===== config.mk =====
export PLATFORM = asap7
export DESIGN_NAME = seq_bubble_sorter
export DESIGN_NICKNAME = d
export VERILOG_FILES = /design/src/rtl/seq_bubble_sorter.sv
export SDC_FILE = /design/constraint.sdc
export NUM_CORES = 1
export LEC_CHECK = 0
export BUFFER_PORTS_ARGS = -buffer_cell BUFx2_ASAP7_75t_R
export CAP_MARGIN = 25
export CORE_UTILIZATION = 55
export CORNER = TC
export DETAILED_ROUTE_END_ITERATION = 12
export GPL_ROUTABILITY_DRIVEN = 0
export HOLD_SLACK_MARGIN = 10.0
export PLACE_DENSITY = 0.8
export SLEW_MARGIN = 0
export SYNTH_ARGS = -nofsm -noshare
export SYNTH_HDL_FRONTEND = slang
export SYNTH_SLANG_ARGS = --single-unit

===== constraint.sdc =====
# times in ps, capacitances in fF
create_clock -name clk -period 440 [get_ports clk]
set_input_delay 66 -clock clk [delete_from_list [all_inputs] [get_ports clk]]
set_output_delay 66 -clock clk [all_outputs]
set_load 1 [all_outputs]

===== src/rtl/seq_bubble_sorter.sv =====
// Sequential odd-even transposition sorter: one compare-exchange phase per clock,
// runtime ascending/descending order, early exit once two phases in a row make no swap.
module seq_bubble_sorter #(
  parameter int unsigned WIDTH = 4,
  parameter int unsigned N     = 5,
  localparam int unsigned PW   = $clog2(N + 1)
) (
  input  logic               clk,
  input  logic               rst,
  input  logic               start,
  input  logic               desc,
  input  logic [N*WIDTH-1:0] in_data,
  output logic               busy,
  output logic               done,
  output logic [N*WIDTH-1:0] out_data,
  output logic [PW-1:0]      phases
);

  typedef enum logic {StIdle, StSort} state_e;

  state_e             state_q, state_d;
  logic [N*WIDTH-1:0] data_q, data_d;
  logic               mode_q, mode_d;
  logic [PW-1:0]      cnt_q, cnt_d;
  logic               prev_swap_q, prev_swap_d;
  logic               busy_q, busy_d;
  logic               done_q, done_d;
  logic [PW-1:0]      phases_q, phases_d;

  logic [N*WIDTH-1:0] phase_data;
  logic               cur_swap;
  logic [WIDTH-1:0]   elem_a, elem_b;
  logic               last_phase;

  // Pairs start at index 0 on even phases and index 1 on odd phases.
  always_comb begin
    phase_data = data_q;
    cur_swap   = 1'b0;
    elem_a     = '0;
    elem_b     = '0;
    for (int i = 0; i < int'(N) - 1; i++) begin
      if (i[0] == cnt_q[0]) begin
        elem_a = data_q[i*WIDTH +: WIDTH];
        elem_b = data_q[(i+1)*WIDTH +: WIDTH];
        if (mode_q ? (elem_a < elem_b) : (elem_a > elem_b)) begin
          phase_data[i*WIDTH +: WIDTH]     = elem_b;
          phase_data[(i+1)*WIDTH +: WIDTH] = elem_a;
          cur_swap                         = 1'b1;
        end
      end
    end
  end

  assign last_phase = (cnt_q == PW'(N - 1)) ||
                      (!cur_swap && !prev_swap_q && (cnt_q != '0));

  always_comb begin
    state_d     = state_q;
    data_d      = data_q;
    mode_d      = mode_q;
    cnt_d       = cnt_q;
    prev_swap_d = prev_swap_q;
    busy_d      = busy_q;
    done_d      = 1'b0;
    phases_d    = phases_q;
    unique case (state_q)
      StIdle: begin
        if (start) begin
          data_d      = in_data;
          mode_d      = desc;
          cnt_d       = '0;
          prev_swap_d = 1'b1;
          busy_d      = 1'b1;
          state_d     = StSort;
        end
      end
      StSort: begin
        data_d      = phase_data;
        cnt_d       = cnt_q + PW'(1);
        prev_swap_d = cur_swap;
        if (last_phase) begin
          state_d  = StIdle;
          busy_d   = 1'b0;
          done_d   = 1'b1;
          phases_d = cnt_q + PW'(1);
        end
      end
      default: state_d = StIdle;
    endcase
  end

  always_ff @(posedge clk or negedge rst) begin
    if (!rst) begin
      state_q     <= StIdle;
      data_q      <= '0;
      mode_q      <= 1'b0;
      cnt_q       <= '0;
      prev_swap_q <= 1'b0;
      busy_q      <= 1'b0;
      done_q      <= 1'b0;
      phases_q    <= '0;
    end else begin
      state_q     <= state_d;
      data_q      <= data_d;
      mode_q      <= mode_d;
      cnt_q       <= cnt_d;
      prev_swap_q <= prev_swap_d;
      busy_q      <= busy_d;
      done_q      <= done_d;
      phases_q    <= phases_d;
    end
  end

  assign busy     = busy_q;
  assign done     = done_q;
  assign out_data = data_q;
  assign phases   = phases_q;

endmodule


== Word level (Yosys, flattened, before mapping) ==
Index checks and enable logic that the tools add are counted.

* Bits in registers: 31
* Input bits: 24

* Bitwise logic cells: 1
* Muxes and demuxes: 33
* Equal/unequal tests: 7
* Add/sub/neg operators: 1
* Reductions and logical operators: 11
* $lt $le $gt $ge: 8

{| class="wikitable"
|+ Operator list
! operator !! count
|-
| two-way mux 8 bit || 8
|-
| one-hot mux 20 bit (2 select lines) || 1
|-
| two-way mux 20 bit || 1
|-
| two-way mux 1 bit || 18
|-
| greater-than comparator 4 bit || 4
|-
| less-than comparator 4 bit || 4
|-
| inequality test 2 x 1 -> 1 bit (second input constant) || 4
|-
| one-hot mux 1 bit (2 select lines) || 3
|-
| one-hot mux 3 bit (2 select lines) || 1
|-
| AND reduction 2 bit || 3
|-
| AND reduction 3 bit || 2
|-
| inequality test 2 bit (second input constant) || 2
|-
| adder 3 x 1 -> 3 bit (second input constant) || 1
|-
| equality test 3 bit (second input constant) || 1
|-
| two-way mux 3 bit || 1
|-
| nonzero test 3 bit || 1
|-
| logical AND 1 bit || 2
|-
| zero test 1 bit || 2
|-
| logical OR 1 bit || 1
|-
| NOT 1 bit || 1
|}

== Logic depth before layout (Yosys ltp) ==
Gate-level depths: netlist of run 1.

* Depth after elaboration: 16
* Mapped depth: 10
* Mapped depth without buffers: 7

== Worst setup path before layout of run 1 ==
No wires, ideal clock.

* Kind: reg2reg
* Start: register data_q[11] (netlist: out_data[11])
* End: register phases_q[0] (netlist: phases[0])
* Stages on the path, launching flop included: 11
* Arrival time: 322.2 ps
* Slack: 99.0 ps
* Clock period less this slack: 341.0 ps
* Path buffers: 3
* Library setup time: 18.8 ps
* Cell sequence: DFFASRHQNx1 BUFx12f XNOR2x1 OA211x2 AOI22x1 OA21x2 BUFx6f AND5x2 OA21x2 BUFx6f OA22x2

* Word-level cells in the longest chain between the ends: 13

{| class="wikitable"
|+ RTL lines
! item !! line !! text
|-
| start: declaration || 22 || <nowiki>logic [N*WIDTH-1:0] data_q, data_d;</nowiki>
|-
| start signal: assignment || 104 || <nowiki>data_q <= data_d;</nowiki>
|-
| greater-than comparator 4 bit or less-than comparator 4 bit (tied branches) || 45 || <nowiki>if (mode_q ? (elem_a < elem_b) : (elem_a > elem_b)) begin</nowiki>
|-
| two-way mux 1 bit (2 in series) || 45 ||
|-
| two-way mux 1 bit || 42 || <nowiki>if (i[0] == cnt_q[0]) begin</nowiki>
|-
| two-way mux 1 bit || 45 ||
|-
| two-way mux 1 bit * || 42 ||
|-
| two-way mux 1 bit || 45 ||
|-
| two-way mux 1 bit * || 42 ||
|-
| zero test 1 bit * || 55 || <nowiki>(!cur_swap && !prev_swap_q && (cnt_q != '0));</nowiki>
|-
| logical AND 1 bit * (2 in series) || 55 ||
|-
| logical OR 1 bit * || 54 || <nowiki>assign last_phase = (cnt_q == PW'(N - 1)) ||</nowiki>
|-
| AND reduction 2 bit (no source line) * || - ||
|-
| end signal: assignment || 110 || <nowiki>phases_q <= phases_d;</nowiki>
|-
| end: declaration || 28 || <nowiki>logic [PW-1:0] phases_q, phases_d;</nowiki>
|}

Mark *: on every way between the ends. The rest lies on a longest branch, timed or not.
A chain may end at the register's enable or synchronous reset.

== Worst setup path after layout of run 1 ==
Same ends and word-level chain as after synthesis.

==> results.md, run 1 <==
* TritonCTS clock tree: done
* Worst hold start: in_data[5]
* Synth Cell Area at 35.0 um2
* GRT Total Usage at 9.02%
* Avg WL per Cell at 1.89 um
* Mapped Cells at 245
* Final wirelength at 702 um
* Vias at 2,557
* Primary FF master, synth: DFFASRHQNx1
* First-pass GRT wire length at roughly 1200 um
* Most used cell, CP: OA21x2
* Clock sink total at 31
* Fin. Hold Viols at 0
* Layout cell share with drive strength beyond 1 at 35.1%
* Total of max-cap violations at 0
* Max Clock Skew at 4.33 ps
* M2 WL at 252 um
* WS Path Type: register to register
* M4 Wirelength at 70 um
* Placed Area at 39.4 um2
* Design Area, Final at 40.2 um2
* WP data arrival at 413 ps
* Core area at roughly 62 um2
* Maximum root-to-sink buffer count at 2
* Fraction of registers with async set/reset at between 90% and 100%
* CP Capture Point: phases[0]
* Root Driver: BUFx2
* Drc violations at 0
* Synth area leader: DFFASRHQNx1
* Dominant cells by area after synthesis: DFFASRHQNx1 34%, AOI21x1 5.7%, AO21x1 4.8%
* N_diodes at 0
* Mean Syn Cell Area at 0.143 um2
* Worst path cell trace: XNOR2x1, OA211x2, AO221x1, OA21x2, AND5x2, OA21x2, OA22x2
* Period utilization at 85.3%
* Site Rows at 29
* Yosys warnings at 1
* DRT iter0 DRCs at 71
* Worst r2r dst: phases[0]
* CP Buf/Inv Count at 0
* Vias per cell at 6.89
* Max stage delay cell, worst path: DFFASRHQNx1
* Worst r2r path cells at 7
* Hold Buf Count CTS at 0
* Port bufs at 48
* Crit start category: register
* R2r startpoint: out_data[11]
* DR pass1 iterations at 3
* Setup violators final at 0
* Synth top area share at 33.6%
* Starting Density at 56.3%
* Crit path from: out_data[11]
* Cell family with most CP delay: compound AO/OA/AOI/OAI gates
* CP max FO at 10
* Antenna Nets Post-Route at 0
* Dpl hpwl at roughly 540 um
* Max Freq at 2.67 GHz
* Type of the most critical hold path: input pin to register
* Die Y at 9.97 um
* CTS buffer count at 5
* Die area at 99.5 um2
* # resized after CTS at 0
* GRT overflow at 0
* IO Count at just under 50
* Fin. max-slew vios at 0
* Largest net degree at the start of global routing at 32
* Fill cells at 362
* Fin Setup TNS at 0 ps
* Worst Tran Pin Value at 137 ps
* # Post-CTS Setup Buffers at 0
* Die X-Extent at 9.97 um
* Worst setup EP type: register
* Register area share after synthesis at 33.6%
* Yosys cell types at 36
* M3 wire len at ~350 um
* Register bit total from synthesis at 31
* Status: completed
* WP data required at 477 ps
* Unrepaired setup endpoints after global routing: no
* CP Depth at 7
* Vias in the first global route at 2,497
* CTS H-tree depth at 2
* Layout area overhead at 14.9%
* Worst-Skew Late Latency at ~53 ps
* R2R Setup Slk at 65 ps
* Tmin final at between 300 and 400 ps
* Slew margin rel. at 57.2%
* Layout net count at 336
* Clock transition at path regs at approximately 34 ps
* CP peak stage delay at slightly above 100 ps
[worst register-to-register path, stage by stage (launching register included)]
cell         delay [ps]
DFFASRHQNx1         102
XNOR2x1              39
OA211x2              35
AO221x1              32
OA21x2               40
AND5x2               52
OA21x2               34
OA22x2               26
[metrics by stage]
stage | hold slack, ps | utilization [%] | cells | setup WS (ps)
floorplan | 44.8 | - | 275 | 99.0
global placement | 58.8 | 63.5 | 363 | 77.6
detailed placement | 60.5 | 63.5 | 363 | 71.5
CTS | 26.9 | 64.6 | 371 | 65.0
global route | 24.3 | 64.6 | 371 | 56.8
finish | 28.0 | 64.6 | 371 | 64.8
[sequential cells by signal, summed over array words and instances, names as in the netlist]
name / flops
out_data: 20
cnt_q: 3
phases: 3
busy: 1
done: 1
mode_q: 1
prev_swap_q: 1
state_q: 1
[layer usage]
layer,share of wire (%),global-route usage [%]
M7,0,0
M6,0,0
M5,3.8,2.53
M4,10,2.71
M3,50,18.3
M2,36,20.3
[cells by family (layout without fill, tap and decap cells)]
logic type      Yosys count  in the layout  share of synthesized area, %
flops                    31             31                          33.6
buf+inv                  54             92                          11.1
other cells               1             31                         0.125
simple gates             49             49                          13.3
compound gates           99             99                          36.7
xor+xnor                 11             11                          5.17
[area by class of cell]
class / instances / area, um2 / area share, %
Timing Repair Buffer: 51 / 3.76 / 9.36
Inverter: 33 / 1.60 / 3.99
Clock buffer: 6 / 0.569 / 1.42
Tap cell: 58 / 1.69 / 4.21
Clock inverter: 2 / 0.175 / 0.435
Multi-Input combinational cell: 159 / 19.3 / 48.0
Tie cell: 31 / 1.36 / 3.37
Sequential cell: 31 / 11.8 / 29.2
[Yosys cell counts, drive strengths merged, types with 6 or more instances]
| master | number |
|---|---|
| NAND2 | 13 |
| OAI22 | 7 |
| AND2 | 10 |
| XNOR2 | 10 |
| BUF | 21 |
| AOI21 | 17 |
| DFFASRHQN | 31 |
| OR3 | 10 |
| AOI211 | 8 |
| NOR2 | 6 |
| OA21 | 9 |
| AO21 | 19 |
| AO32 | 9 |
| AOI22 | 6 |
| INV | 33 |
[worst min path at each step]
stage	slack (ps)	cells after the start	end
final	28	2	out_data[5]
after global routing	24	2	out_data[5]
after CTS	27	2	out_data[5]
after detailed placement	60	1	busy
after global placement	59	1	busy
after floorplan	45	0	busy
[cells in the final DEF (no fill, tap or decap), types with 5 or more instances in the layout]
cell	n
INVx2	9
OR3x1	10
XNOR2x2	7
AOI211x1	8
AND4x1	5
AO32x1	9
DFFASRHQNx1	31
AOI21x1	17
TIEHIx1	31
AO21x1	19
AOI22x1	6
NOR2x1	6
AND2x2	10
INVx1	23
OA21x2	9
BUFx2	53
OAI22x1	7
NAND2x1	13
Power of run 1 is left out: the tool's default activity adds up to more than one toggle a clock period on the data nets, which glitch-free logic cannot reach.
==> run 2: changes to the inputs <==
- CTS_BUF_LIST: not set -> BUFx8_ASAP7_75t_R
==> run 2 against run 1 <==
Maximum frequency is 1.1% higher. Global-route usage barely moved. First-iteration DRC count grew 39%. Hold slack improved by 12 ps. Clock-buffer cell count decreased by 1. Non-clock buffer count stayed put. Critical endpoint unchanged. Largest cell class unchanged.
==> results.md, run 2 (synthesis results as in run 1) <==
* N_diodes at 0 (unchanged)
* PnR worst setup slack at 68.7 ps (+3.91 ps)
* Avg WL per Cell at 1.89 um (-0.14%)
* Total of max-cap violations at 0 (unchanged)
* Most used cell, CP: OA21x2
* Fin. max-slew vios at 0 (unchanged)
* Unrepaired setup endpoints after global routing: no
* Crit start category: register
* Worst-Skew Late Latency at 47 ps (-5 ps)
* Fin. Hold Viols at 0 (unchanged)
* Worst path cell trace: XNOR2x1, OA211x2, AO221x1, OA21x2, AND5x2, OA21x2, OA22x2
* Dpl hpwl at 543 um (unchanged)
* Layout net count at 336 (unchanged)
* Clock sink total at 31 (unchanged)
* CP peak stage delay at 97 ps (-5 ps)
* Uppermost layer routed: M5
* Drc violations at 0 (unchanged)
* Largest register FFs at 20 (unchanged)
* Vias per cell at 6.86 (-0.51%)
* WP data required at 471 ps (-7 ps)
* Die X-Extent at 9.97 um (unchanged)
* Port bufs at 48 (unchanged)
* Largest net degree at the start of global routing at 32 (unchanged)
* M4 Wirelength at 70 um (unchanged)
* First-pass GRT wire length at 1160 um (+0.61%)
* Setup violators final at 0 (unchanged)
* WS Path Type: register to register
* Slew margin rel. at 56.9% (-0.30 points)
* Final wirelength at 701 um (-0.14%)
* Die Y at 9.97 um (unchanged)
* Die area at 99.5 um2 (unchanged)
* GRT overflow at 0 (unchanged)
* Worst Tran Pin Value at 138 ps (+0.976 ps)
* Period utilization at 84.4% (-0.89 points)
* WP data arrival at 402 ps (-11 ps)
* Worst setup EP type: register
* Antenna Nets Post-Route at 0 (unchanged)
* R2R Setup Slk at 69 ps (+4 ps)
* Worst hold slack at 39.6 ps (+11.6 ps)
* DR pass1 iterations at 4 (+1)
* Max stage delay cell, worst path: DFFASRHQNx1
* # Post-CTS Setup Buffers at 0 (unchanged)
* Site Rows at 29 (unchanged)
* TritonCTS clock tree: done
* Maximum root-to-sink buffer count at 2 (unchanged)
* Fin Setup TNS at 0 ps (unchanged)
* Root Driver: BUFx8
* Tmin final at 371 ps (-3.91 ps)
* Max Freq at 2.69 GHz (+1.1%)
* CTS buffer count at 5 (unchanged)
* Layout area overhead at 16.0%
* Type of the most critical hold path: input pin to register
* M3 wire len at 351 um (-0.28%)
* GRT Total Usage at 9.04% (+0.022 points)
* M2 WL at 252 um (unchanged)
* # resized after CTS at 0 (unchanged)
* DRT iter0 DRCs at 99 (+39%)
* Place WS at 71.5 ps (unchanged)
* Clock transition at path regs at 15 ps (-19 ps)
* IO Count at 49 (unchanged)
* Core area at 62.2 um2 (unchanged)
* Vias at 2,544 (-0.51%)
* Starting Density at 56.3% (unchanged)
* Max Clock Skew at 2.26 ps (-2.07 ps)
* Fill cells at 361 (-0.28%)
* CTS H-tree depth at 2 (unchanged)
* Status: completed
* CP max FO at 10 (unchanged)
* Most common cell after layout, fill and taps aside: BUFx2
* Vias in the first global route at 2,501 (+0.16%)
* Hold Buf Count CTS at 0 (unchanged)
* Commonest cells after routing, fill and taps aside: 48 x BUFx2, 31 x DFFASRHQNx1, 31 x TIEHIx1
* Layout cell share with drive strength beyond 1 at 35.1% (unchanged)
==> run 2: cell types whose count changed in the layout (fill, tap and decap cells not counted) <==
cell    change
INVx2       +1
BUFx8       +5
BUFx2       -5
BUFx10      -1
==> run 2: critical path: cells and delay by family (launching register included) <==
| family | cells | cell delay (ps) |
|---|---|---|
| xor gates and xnor gates | 1 | 37 |
| and+or+nand+nor | 1 | 52 |
| DFF | 1 | 97 |
| AOI/OAI and AO/OA | 5 | 166 |
==> run 2: layer usage <==
| layer | vias to the layer above | track usage [%] |
|---|---|---|
| M6 | 0 | 0 |
| M1 | 967 | - |
| M2 | 1383 | 20.5 |
| M3 | 158 | 18.3 |
| M5 | 0 | 2.40 |
| M7 | - | 0 |
| M4 | 36 | 2.71 |
==> run 2: per-stage QoR <==
| stage | cells | instance area [um2] | utilization (%) |
|---|---|---|---|
| finish | 371 | 40.5 | 65.2 |
| CTS | 371 | 40.5 | 65.2 |
| detailed placement | 363 | 39.4 | 63.5 |
| global placement | 363 | 39.4 | 63.5 |
| floorplan | 275 | 36.3 | - |
| global route | 371 | 40.5 | 65.2 |
==> run 2: final timing paths <==
path / from / to / cells past startpoint
setup / recovery: out_data[11] / phases[0] / 7
hold / removal: in_data[5] / out_data[5] / 2
setup reg to reg: out_data[11] / phases[0] / 7
hold reg to reg: busy / busy / 1
max in group asynchronous: rst / out_data[7] / 1
min in group asynchronous: rst / out_data[17] / 1
==> run 2: cell type report <==
class                      count  area [um2]  area share, %
inverter                      33        1.60           3.96
tap                           58        1.69           4.17
sequential                    31        11.8           29.0
tie                           31        1.36           3.34
timing repair buffer          51        3.76           9.28
clock inverter                 3       0.233          0.575
clock buffer                   5       0.875           2.16
multi-input combinational    159        19.3           47.5
Power of run 2 is left out for the same reason.
==> run 3: changes to the inputs <==
- ABC_AREA: not set -> 1
- PLACE_DENSITY: 0.8 -> 0.79
- clock period: 440 -> 385 ps (I/O delays scaled with it)
==> run 3 against run 2 <==
Sequential share of layout area shrank 4.0 points. Hold slack lost 8.9 ps. Via count grew 13%. Cell count grew 22%. Clock-buffer cell count grew 1. Critical path type unchanged. Critical path depth grew 4. Area after synthesis grew 15%. Non-clock buffer count grew 8. Critical endpoint is now busy.
==> results.md, run 3 <==
* Status: completed
* First-pass GRT wire length at 1340 um (+15%)
* Maximum root-to-sink buffer count at 2 (unchanged)
* Worst r2r path cells at 11 (+4)
* Max Clock Skew at 2.49 ps (+0.233 ps)
* DR pass1 iterations at 3 (-1)
* WS Path Type: register to register
* Worst path cell trace: BUFx3, AND2x2, OAI21x1, NOR3x1, OAI21x1, NAND2x2, NAND2x2, NOR2x2, AOI21x1, NOR2x2, AOI21x1
* Drc violations at 0 (unchanged)
* Layout net count at 414 (+23%)
* Most common cell after layout, fill and taps aside: BUFx2
* Dpl hpwl at 653 um (+20%)
* Mapped Cells at 311 (+27%)
* Register bit total from synthesis at 31 (unchanged)
* Primary FF master, synth: DFFASRHQNx1
* Hold Path Sink: out_data[2]
* Worst Tran Pin Value at 142 ps (+3.74 ps)
* Dominant cells by area after synthesis: DFFASRHQNx1 29%, NAND2x1 10%, OAI21x1 9.3%
* CP Buf/Inv Count at 1 (+1)
* Vias in the first global route at 2,857 (+14%)
* Multi-input logic area at 23.6 um2 (+23%)
* Tmin final at 371 ps (-0.138 ps)
* Setup violators final at 0 (unchanged)
* Commonest cells in the synthesized netlist: 47 x NAND2x1, 33 x NOR2x1, 32 x INVx1, 32 x OAI21x1, 31 x DFFASRHQNx1
* Worst hold path stage count at 3 (+1)
* WP data required at 413 ps (-57 ps)
* CP max FO at 4 (-6)
* CTS H-tree depth at 2 (unchanged)
* Layout area overhead at 16.9%
* Fin Setup TNS at 0 ps (unchanged)
* Yosys cell types at 36 (unchanged)
* Vias at 2,879 (+13%)
* Total of max-cap violations at 0 (unchanged)
* Synth top area share at 29.2% (-4.4 points)
* Slew margin rel. at 55.7% (-1.2 points)
* Fill cells at 417 (+16%)
* Antenna Nets Post-Route at 0 (unchanged)
* Final wirelength at 823 um (+17%)
* GRT overflow at 0 (unchanged)
* GRT Total Usage at 9.51% (+0.46 points)
* CP peak stage delay at 95 ps (-2 ps)
* Largest net degree at the start of global routing at 32 (unchanged)
* Max stage delay cell, worst path: DFFASRHQNx1
* Port bufs at 48 (unchanged)
* Site Rows at 31 (+6.9%)
* Most common cell in the netlist: NAND2x1
* Synth Cell Area at 40.2 um2 (+15%)
* Synth area leader: DFFASRHQNx1
* Fin. max-slew vios at 0 (unchanged)
* Die X-Extent at 10.5 um (+5.8%)
* Core area at 71.0 um2 (+14%)
* Register Area at 11.8 um2 (unchanged)
* Avg WL per Cell at 1.82 um (-3.8%)
* Max Freq at 2.69 GHz (about the same)
* Fin. Hold Viols at 0 (unchanged)
* Layout cell share with drive strength beyond 1 at 30.7% (-4.5 points)
* Mean Syn Cell Area at 0.129 um2 (-9.5%)
* Root Driver: BUFx8
* Worst setup EP type: register
* IO Count at 49 (unchanged)
* Clock sink total at 31 (unchanged)
* WP data arrival at 399 ps (-3 ps)
* Cell family with most CP delay: simple AND/OR/NAND/NOR gates
* Fraction of registers with async set/reset at 100% (unchanged)
* Unrepaired setup endpoints after global routing: no
* Clock transition at path regs at 15 ps (about the same)
* Crit start category: register
* Die Y at 10.5 um (+5.8%)
* Worst r2r dst: busy
* Worst hold start: in_data[2]
* Commonest cells after routing, fill and taps aside: 48 x BUFx2, 47 x NAND2x1, 33 x NOR2x1
* Period utilization at 96.4% (+12 points)
* Yosys warnings at 1 (unchanged)
* Worst-Skew Late Latency at 48 ps (about the same)
* R2R Setup Slk at 14 ps (-55 ps)
* Largest register FFs at 20 (unchanged)
* N_diodes at 0 (unchanged)
* R2r startpoint: out_data[9]
* TritonCTS clock tree: done
* Die area at 111 um2 (+12%)
* CTS buffer count at 5 (unchanged)
* Type of the most critical hold path: input pin to register
* DRT iter0 DRCs at 39 (-61%)
* Register area share after synthesis at 29.2% (-4.4 points)
* Starting Density at 56.6% (+0.37 points)
* Vias per cell at 6.36 (-7.3%)
==> run 3: cells by family after synthesis <==
family / count (synthesis) / synth area share, %
buf+inv: 66 / 11.9
compound gates: 88 / 25.7
flops: 31 / 29.2
simple gates: 111 / 27.3
xor+xnor: 14 / 5.81
other cells: 1 / 0.109
==> run 3: tightest hold or removal path: stages <==
cell     delay [ps]
BUFx2            16
AOI22x1          11
OAI21x1           8
==> run 3: timing repair <==
item	in CTS	in global routing
gates resized for setup	0	0
hold buffers	0	0
endpoints found under the setup margin	0	2
hold endpoints to repair	0	0
setup buffers	0	1
==> run 3: final cells by class <==
| cell class | instances | area share (%) |
|---|---|---|
| multi-input combinational | 213 | 50.3 |
| sequential | 31 | 25.0 |
| timing repair buffer | 59 | 9.62 |
| inverter | 49 | 5.86 |
| tap | 62 | 3.85 |
| tie | 31 | 2.89 |
| clock buffer | 6 | 2.23 |
| clock inverter | 2 | 0.279 |
==> run 3: metal layers <==
layer	wire length [um]	global-route usage [%]	part of all wire, %
M2	292	20.1	35
M3	433	20.9	53
M4	68	2.34	8.3
M5	29	2.55	3.5
M6	0	0	0
M7	0	0	0
==> run 3: worst max path at each step <==
stage	from	endpoint	slack, ps	cells past startpoint
2_1_floorplan	out_data[12]	out_data[12]	53	13
3_3_place_gp	out_data[10]	busy	13	11
3_5_place_dp	out_data[10]	busy	7	11
4_1_cts	out_data[10]	busy	11	11
5_1_grt	out_data[9]	out_data[9]	0.7	12
6_report	out_data[9]	busy	14	11
==> run 3: per-stage QoR <==
stage / cells / hold WS [ps] / worst slack, ps / util [%] / area (um2)
6_report: 453 / 30.7 / 13.8 / 66.2 / 47.0
3_5_place_dp: 444 / 59.0 / 7.44 / 64.4 / 45.7
3_3_place_gp: 444 / 58.6 / 13.4 / 64.4 / 45.7
2_1_floorplan: 341 / 36.6 / 53.3 / - / 41.5
5_1_grt: 453 / 30.6 / 0.661 / 66.2 / 47.0
4_1_cts: 452 / 30.6 / 11.4 / 66.0 / 46.8
Power of run 3 is left out for the same reason.
